===== src/rtl/audio_serial_rx.sv =====
// audio_serial_rx: I2S / left-justified / TDM serial audio receiver with sample FIFO.
// Define AUDIO_RX_SYNC_EN to add two-flop synchronisers on bck, lrck and din.
module audio_serial_rx #(
    parameter int SAMPLE_W = 24,
    parameter int SLOT_W   = 32,
    parameter int CHANNELS = 2,
    parameter int DEPTH    = 4,
    localparam int CW      = (CHANNELS > 2) ? $clog2(CHANNELS) : 1
) (
    input  logic                clk,
    input  logic                rst,
    input  logic                mode,
    input  logic                bck,
    input  logic                lrck,
    input  logic                din,
    output logic [SAMPLE_W-1:0] sample_data,
    output logic [CW-1:0]       sample_ch,
    output logic                sample_valid,
    input  logic                sample_ready,
    output logic                overflow,
    input  logic                overflow_clr,
    output logic                frame_err
);

    localparam int TOTAL = CHANNELS * SLOT_W;
    localparam int FW    = $clog2(TOTAL + 1);
    localparam int SW    = $clog2(SLOT_W);
    localparam int AW    = $clog2(DEPTH);
    localparam int EW    = CW + SAMPLE_W;

    typedef enum logic [1:0] {UNLOCKED, SKIP, SHIFT, PAD} state_t;

    logic [2:0] raw;
    logic [2:0] sync_out;
    logic [2:0] in_r;
    logic       bck_d;

    assign raw = {bck, lrck, din};

`ifdef AUDIO_RX_SYNC_EN
    logic [2:0] sync1;
    logic [2:0] sync2;

    // two-flop synchroniser for the asynchronous serial pins
    always_ff @(posedge clk or posedge rst) begin
        if (rst) begin
            sync1 <= '0;
            sync2 <= '0;
        end else begin
            sync1 <= raw;
            sync2 <= sync1;
        end
    end
    assign sync_out = sync2;
`else
    assign sync_out = raw;
`endif

    // input register plus delayed bck for rising-edge detection
    always_ff @(posedge clk or posedge rst) begin
        if (rst) begin
            in_r  <= '0;
            bck_d <= 1'b0;
        end else begin
            in_r  <= sync_out;
            bck_d <= in_r[2];
        end
    end

    logic ev, l_v, d_v;
    assign ev  = in_r[2] & ~bck_d;
    assign l_v = in_r[1];
    assign d_v = in_r[0];

    state_t              state;
    logic [FW-1:0]       fcnt;
    logic [SW-1:0]       scnt;
    logic [CW-1:0]       ch;
    logic [SAMPLE_W-1:0] sh;
    logic                lrck_p;
    logic                prev_vld;
    logic                push_q;
    logic [EW-1:0]       push_word;

    logic                fall, rise, start, opp;
    logic [SAMPLE_W-1:0] shifted;

    assign fall    = prev_vld & lrck_p & ~l_v;
    assign rise    = prev_vld & ~lrck_p & l_v;
    assign start   = mode ? rise : fall;
    assign opp     = mode ? fall : rise;
    assign shifted = {sh[SAMPLE_W-2:0], d_v};

    // frame tracker: fcnt is the index of the current bit within the frame,
    // the frame-edge bit being index 0; SKIP means the I2S edge bit was dropped
    always_ff @(posedge clk or posedge rst) begin
        if (rst) begin
            state     <= UNLOCKED;
            fcnt      <= '0;
            scnt      <= '0;
            ch        <= '0;
            sh        <= '0;
            lrck_p    <= 1'b0;
            prev_vld  <= 1'b0;
            push_q    <= 1'b0;
            push_word <= '0;
            frame_err <= 1'b0;
        end else begin
            push_q    <= 1'b0;
            frame_err <= 1'b0;
            if (ev) begin
                lrck_p   <= l_v;
                prev_vld <= 1'b1;
                fcnt     <= fcnt + FW'(1);
                if (start) begin
                    if (state != UNLOCKED && fcnt != FW'(TOTAL))
                        frame_err <= 1'b1;
                    fcnt <= FW'(1);
                    ch   <= '0;
                    if (mode) begin
                        state <= SHIFT;
                        sh    <= shifted;
                        scnt  <= SW'(1);
                    end else begin
                        state <= SKIP;
                        scnt  <= '0;
                    end
                end else if (state != UNLOCKED && fcnt == FW'(TOTAL)) begin
                    frame_err <= 1'b1;
                    state     <= UNLOCKED;
                end else begin
                    if (CHANNELS == 2 && opp && state != UNLOCKED &&
                        fcnt != FW'(SLOT_W))
                        frame_err <= 1'b1;
                    unique case (state)
                        UNLOCKED: ;
                        SKIP, SHIFT: begin
                            sh    <= shifted;
                            scnt  <= scnt + SW'(1);
                            state <= SHIFT;
                            if (scnt == SW'(SAMPLE_W - 1)) begin
                                push_q    <= 1'b1;
                                push_word <= {ch, shifted};
                                if (SLOT_W > SAMPLE_W) begin
                                    state <= PAD;
                                end else begin
                                    scnt <= '0;
                                    if (ch != CW'(CHANNELS - 1))
                                        ch <= ch + CW'(1);
                                    else
                                        state <= PAD;
                                end
                            end
                        end
                        PAD: begin
                            scnt <= scnt + SW'(1);
                            if (scnt == SW'(SLOT_W - 1)) begin
                                scnt <= '0;
                                if (ch != CW'(CHANNELS - 1)) begin
                                    ch    <= ch + CW'(1);
                                    state <= SHIFT;
                                end
                            end
                        end
                    endcase
                end
            end
        end
    end

    logic [EW-1:0] mem [DEPTH];
    logic [AW:0]   wp, rp;
    logic          full, pop, wr;

    assign full         = (wp[AW] != rp[AW]) && (wp[AW-1:0] == rp[AW-1:0]);
    assign sample_valid = (wp != rp);
    assign pop          = sample_valid & sample_ready;
    assign wr           = push_q & (~full | pop);

    assign {sample_ch, sample_data} = mem[rp[AW-1:0]];

    // output FIFO with sticky overflow; a pop frees room for a same-cycle push
    always_ff @(posedge clk or posedge rst) begin
        if (rst) begin
            wp       <= '0;
            rp       <= '0;
            overflow <= 1'b0;
            for (int i = 0; i < DEPTH; i++)
                mem[i] <= '0;
        end else begin
            if (wr) begin
                mem[wp[AW-1:0]] <= push_word;
                wp              <= wp + (AW+1)'(1);
            end
            if (pop)
                rp <= rp + (AW+1)'(1);
            if (push_q && full && !pop)
                overflow <= 1'b1;
            else if (overflow_clr)
                overflow <= 1'b0;
        end
    end

endmodule

===== config.mk =====
export PLATFORM = asap7
export DESIGN_NAME = audio_serial_rx
export DESIGN_NICKNAME = d
export VERILOG_FILES = /design/src/rtl/audio_serial_rx.sv
export SDC_FILE = /design/constraint.sdc
export NUM_CORES = 1
export LEC_CHECK = 0
export BUFFER_PORTS_ARGS = -buffer_cell BUFx2_ASAP7_75t_R
export CAP_MARGIN = 10
export CORE_ASPECT_RATIO = 0.8
export CORE_UTILIZATION = 35
export CORNER = TC
export DETAILED_ROUTE_END_ITERATION = 8
export GPL_ROUTABILITY_DRIVEN = 0
export HOLD_SLACK_MARGIN = 8.0
export SETUP_SLACK_MARGIN = 20.0
export SLEW_MARGIN = 10
export SYNTH_ARGS = -nofsm -noshare
export SYNTH_HDL_FRONTEND = slang
export SYNTH_SLANG_ARGS = --single-unit

===== constraint.sdc =====
# times in ps, capacitances in fF
create_clock -name clk -period 1150 [get_ports clk]
set_input_delay 287.5 -clock clk [delete_from_list [all_inputs] [get_ports clk]]
set_output_delay 287.5 -clock clk [all_outputs]
set_load 1 [all_outputs]

==> summary.txt, run 1 <==
Clocking
  – Clock slew seen by the registers of the worst setup and hold paths: 14 ps
  – Worst-Skew Late Latency: 81 ps
  – Cts hold-fix bufs: 0
  – Clk buf depth: 2
  – Root buffer cell: BUFx8
  – CTS buffer count: 17
  – CTS sink count: 178
  – Postcts setup bufs: 0
  – Post-cts resize count: 0
  – H-Tree Depth: 4
  – TritonCTS clock tree: done

Synthesis
  – Top cells by count, synth: DFFASRHQNx1, AOI21x1, AND2x2, NAND2x1, INVx1
  – Post-synthesis cell count: 830
  – Predominant post-synthesis flop cell: DFFASRHQNx1
  – Yosys Warn Count: 1
  – Avg Cell Area, Syn: 0.160 um2
  – Ys async rst share: 1.00
  – Synth area leader: DFFASRHQNx1
  – Yosys top cell area share: 0.509
  – Library cells used by synthesis: 40
  – #FFs+latches synth: 178
  – Register area share after synthesis: 0.509
  – Cell area after synthesis: 133 um2
  – Synth top area cells: DFFASRHQNx1, AOI21x1, AND2x2, NAND2x1, AO21x1
  – Most frequent cell after synthesis: DFFASRHQNx1

Power
  – Sequential share of power: 0.329
  – Sw Ratio: 0.346
  – VDD IR max: 1.72 mV
  – Comb pwr share: 0.333
  – PD cells: 3900 mW/mm2
  – Pint: 0.381 mW
  – Leakage: 116 nW
  – Clock power frac: 0.338
  – Switching pwr: 0.202 mW

STA
  – TNS Setup: 0 ps
  – Worst setup margin: 449 ps
  – Fin Clk Skew: 7.97 ps
  – RSZ-0062 raised after global routing: no
  – Final setup violation count: 0
  – Min Clock Period, post-route: 701 ps
  – Fin. Hold Viols: 0
  – Fmax: 1.43 GHz
  – Slew margin rel.: 0.339
  – Worst-Margin Slew: 212 ps
  – Fin. max-slew vios: 0
  – Final period utilization: 0.610

Layout
  – Layout cell share with drive strength beyond 1: 0.260
  – N_diodes: 0
  – Layout Nets: 1024
  – P&R area growth vs syn: 12.7%
  – Fin util: 0.398

Place
  – Port Buffers: 35
  – Dpl ws: 502 ps
  – Post-DP HPWL: 1.54 mm

Routing
  – DR vias: 8250
  – Remaining DRCs: 0
  – Vias/cell: 7.14
  – DR pass1 iterations: 4
  – Routed len/inst: 2.19 um
  – Final ANT Viol Nets: 0
  – Final WL: 2.54 mm
  – Initial DRC count: 151

GRT
  – Vias in the first global route: 7205
  – Total track usage: 0.0690
  – First-pass GRT wire length: 4.06 mm
  – Largest net degree at the start of global routing: 127
  – GRT overflow: 0

Die
  – Core ar.: 375 um2
  – Cell Rows: 64
  – Die width: 23.8 um
  – Die area: 461 um2
  – Starting Density: 0.354
  – # IOs: 36
  – Die H: 19.4 um

Worst setup path
  – CP endpoint kind: primary output
  – Critical Path AT: 414 ps
  – Worst EP required: 863 ps
  – Maximum fanout along the worst path: 27
  – Startpoint Class: flip-flop
  – CP Class: reg2out
  – CP startpoint: rp[0]
  – R2R setup slack: 752 ps
  – Worst R2R Start: rp[0]

Hold path
  – Worst Hold Class: reg2reg
  – Worst hold start: in_r[2]

Flow run
  – Max cap viols: 0

Outcome
  – Status: complete, no violations
[metal layers]
| metal | routed length [um] | global-route usage | part of all wire | vias to the layer above |
|---|---|---|---|---|
| M7 | 0 | 0 | 0 | - |
| M6 | 0 | 0 | 0 | 0 |
| M5 | 29 | 0.0129 | 0.011 | 0 |
| M4 | 164 | 0.0190 | 0.065 | 40 |
| M3 | 1250 | 0.131 | 0.49 | 347 |
| M2 | 1100 | 0.176 | 0.43 | 4841 |
| M1 | - | - | - | 3022 |
[sequential cells by signal, summed over array words and instances (netlist names), 3 cells and up]
name / flops
push_word: 25
rp: 3
scnt: 5
fcnt: 7
wp: 3
mem: 100
sh: 23
in_r: 3
[worst paths after layout]
check / end / depth (start not counted)
max in group asynchronous: mem[9] / 5
worst min register to register: bck_d / 1
min in group asynchronous: in_r[0] / 2
worst min-delay path: bck_d / 1
worst max register to register: mem[17] / 7
worst max-delay path: sample_data[21] / 5
[stage by stage]
step	power [mW]	instance area (um2)	instances	hold WS [ps]
CTS	0.586	148	1152	54.9
detailed placement	0.390	141	1121	55.5
floorplan	0.356	140	1007	52.8
finish	0.583	149	1156	54.0
global placement	0.389	141	1121	54.6
global route	0.605	149	1156	56.0
[worst max-delay path, stage by stage, from the launching register on]
cell and delay (ps):
DFFASRHQNx1 54, BUFx3 44, INVx1 96, OA211x2 84
AO21x1 25, BUFx2 21
[layout by cell type (no fill, tap or decap), drive strengths merged]
cell       instances
AOI221             1
AND3              35
OR5                3
OA21              30
NAND2             62
OAI21             27
AOI22              2
AND2              80
OR3               12
OR2               26
OR4                5
NAND3              3
AOI21            128
TIEHI            178
AND4              32
AO221              2
NOR3               1
NOR2              10
INV               56
AO21              38
AO31               2
BUF               73
XOR2               3
AO32               2
AND5               1
OAI22              1
CKINVDC            2
XNOR2              7
OA211             28
DFFASRHQN        178
[power by group through the flow]
stage | Clock (mW) | Sequential [mW] | Combinational [mW]
floorplan | 0 | 0.190 | 0.166
detailed placement | 0 | 0.195 | 0.195
CTS | 0.199 | 0.192 | 0.195
finish | 0.197 | 0.192 | 0.194
global placement | 0 | 0.196 | 0.193
global route | 0.205 | 0.194 | 0.207
[cell type report]
| cell class | count | area (um2) |
|---|---|---|
| repair buffers | 50 | 4.74 |
| fillers | 1764 | 226 |
| tie cells | 178 | 7.79 |
| clock inverters | 8 | 1.24 |
| multi-input cells | 541 | 56.0 |
| clock buffers | 23 | 6.21 |
| well taps | 128 | 3.73 |
| flip-flops and latches | 178 | 67.5 |
| inverters | 50 | 2.26 |
[logic make-up (layout without fill, tap and decap cells)]
logic type	Yosys count	in the layout	synth area share
and+or+nand+nor	270	270	0.189
AOI/OAI and AO/OA	261	261	0.221
DFF	178	178	0.509
buffers and inverters	110	131	0.0685
other	1	178	0.000330
xor gates and xnor gates	10	10	0.0122
Note: power is estimated with default switching activity, not from simulation.
==> run 2: changes to the inputs <==
Settings changed: ABC_AREA set to 1.
Clock period 1150 ps to 570 ps, I/O delays scaled along.
==> run 2 against run 1 <==
Against the previous run:
- total power increased by 89%
- design area increased by 1.2%
- non-clock buffer count decreased by 3
- utilization grew 0.47 points
- highest routed layer unchanged
- critical endpoint is now sample_data[18]
- clock skew shrank 1.5 ps
- setup slack got worse by 360 ps
- critical path type unchanged
==> summary.txt, run 2 <==
Outcome
  – Status: complete, no violations

STA
  – TNS Setup: 0 ps
  – Worst-Margin Slew: 207 ps
  – Slew margin rel.: 0.353
  – Min Clock Period, post-route: 482 ps
  – Final setup violation count: 0
  – Fmax: 2.08 GHz
  – RSZ-0062 raised after global routing: no
  – Fin. Hold Viols: 0
  – Fin Clk Skew: 6.46 ps
  – Final period utilization: 0.845
  – Fin. max-slew vios: 0

Power
  – Clock power frac: 0.358
  – Sw Ratio: 0.364
  – PD cells: 7300 mW/mm2
  – Switching pwr: 0.402 mW
  – Tot Pwr: 1.10 mW
  – Pint: 0.702 mW
  – Sequential share of power: 0.312
  – Comb pwr share: 0.329
  – Leakage: 109 nW
  – VDD IR max: 8.74 mV

Die
  – Die width: 23.8 um
  – Core ar.: 375 um2
  – # IOs: 36
  – Die H: 19.4 um
  – Cell Rows: 64
  – Die area: 462 um2
  – Starting Density: 0.354

Layout
  – Max FFs per register: 100
  – Top reg by flops: mem
  – Most common cell after layout, fill and taps aside: OAI21x1
  – Layout cell share with drive strength beyond 1: 0.112
  – Layout Nets: 1071
  – N_diodes: 0
  – Final cell count without fillers: 1204
  – Most frequent cells in the layout: OAI21x1, DFFASRHQNx1, TIEHIx1
  – Largest regs: mem (100), push_word (25), sh (23)
  – Fin util: 0.403
  – P&R area growth vs syn: 13.8%

Routing
  – Routed len/inst: 2.00 um
  – Initial DRC count: 128
  – Final ANT Viol Nets: 0
  – Final WL: 2.40 mm
  – DR vias: 8104
  – Vias/cell: 6.73
  – DR pass1 iterations: 3
  – Remaining DRCs: 0

Clocking
  – Clock slew seen by the registers of the worst setup and hold paths: 14 ps
  – CTS buffer count: 17
  – Cts hold-fix bufs: 0
  – Root buffer cell: BUFx8
  – TritonCTS clock tree: done
  – Clk buf depth: 2
  – CTS sink count: 178
  – H-Tree Depth: 4
  – Worst-Skew Late Latency: 79 ps
  – Post-cts resize count: 0
  – Postcts setup bufs: 0

Synthesis
  – Library cells used by synthesis: 30
  – Synth area leader: DFFASRHQNx1
  – Largest family of logic cells by synthesized area: compound AO/OA/AOI/OAI gates
  – #FFs+latches synth: 178
  – Most frequent cell after synthesis: OAI21x1
  – Compound-gate portion of the synthesized area: 0.265
  – Yosys Warn Count: 1
  – Cell area after synthesis: 133 um2
  – Register area share after synthesis: 0.508
  – Ys async rst share: 1.00
  – Post-synthesis simple-gate area fraction: 0.150
  – Adder-cell share of the synthesized area: 0
  – Post-synthesis cell count: 874
  – Top cells by count, synth: OAI21x1, DFFASRHQNx1, NAND2x1, AO21x1, INVx1
  – XOR/XNOR Fraction of Synth Area: 0.0123
  – Synth top area cells: DFFASRHQNx1, OAI21x1, NAND2x1, AO21x1, INVx1
  – Yosys top cell area share: 0.508
  – Avg Cell Area, Syn: 0.152 um2
  – Predominant post-synthesis flop cell: DFFASRHQNx1

Worst setup path
  – Startpoint Class: flip-flop
  – Worst EP required: 428 ps
  – Worst R2R Start: rp[0]
  – Slowest stage delay, CP: 75 ps
  – Worst path cell trace: INVx2 > AO21x1 > AO21x1 > NAND2x1 > BUFx2
  – Buffers plus inverters on the worst setup path: 2
  – Kind of cell adding the most delay to the critical path: buffers and inverters
  – CP endpoint kind: primary output
  – CP max-delay cell: INVx2
  – CP most frequent cell: AO21x1
  – CP startpoint: rp[0]
  – CP Class: reg2out
  – Maximum fanout along the worst path: 52
  – Critical Path AT: 339 ps

Hold path
  – Worst hold start: in_r[2]
  – Worst Hold Class: reg2reg

Place
  – Placed insts: 1172
  – Post-DP HPWL: 1.53 mm
  – Port Buffers: 35

GRT
  – First-pass GRT wire length: 3.92 mm
  – GR Util M2: 0.168
  – Global routing usage on M4: 0.0173
  – GRT overflow: 0
  – Total track usage: 0.0657
  – Largest net degree at the start of global routing: 81
  – Global-route track usage on M3: 0.124
  – Global routing's busiest layer: M2
  – Vias in the first global route: 7617

Flow run
  – Max cap viols: 0
-- run 2: cell families after synthesis --
family / after synthesis
AOI/OAI and AO/OA: 335
and+or+nand+nor: 212
DFF: 178
buffers and inverters: 138
xor gates and xnor gates: 10
other: 1
-- run 2: path summary, 6_finish.rpt --
check / endpoint / slack, ps / cells after the start
worst max register to register: mem[25] / 122 / 8
worst min-delay path: bck_d / 46 / 1
max in group asynchronous: mem[98] / 325 / 3
min in group asynchronous: frame_err / 81 / 2
worst min register to register: bck_d / 46 / 1
worst max-delay path: sample_data[18] / 88 / 5
-- run 2: final cells by class --
type	count	area (um2)
fillers	1823	224
flip-flops and latches	178	67.5
multi-input cells	557	56.8
tie cells	178	7.79
clock buffers	21	5.93
repair buffers	47	3.95
inverters	84	3.82
well taps	128	3.73
clock inverters	11	1.75
-- run 2: per-stage QoR --
stage	instance area (um2)	setup WS, ps	hold WS, ps
detailed placement	144	130	51.6
global route	151	69.5	46.0
CTS	151	84.7	45.7
global placement	144	131	50.8
finish	151	88.2	45.7
floorplan	141	193	50.2
-- run 2: power by group through the flow --
stage	sequential [mW]	clock, mW	combinational, mW
floorplan	0.347	0	0.311
global placement	0.351	0	0.366
detailed placement	0.351	0	0.368
CTS	0.345	0.401	0.368
global route	0.347	0.412	0.386
finish	0.345	0.396	0.363
-- run 2: metal layers --
layer	up-vias	routed length [um]
M7	-	0
M6	0	0
M4	41	153
M5	0	33
M3	261	1160
M2	4756	1060
M1	3046	-
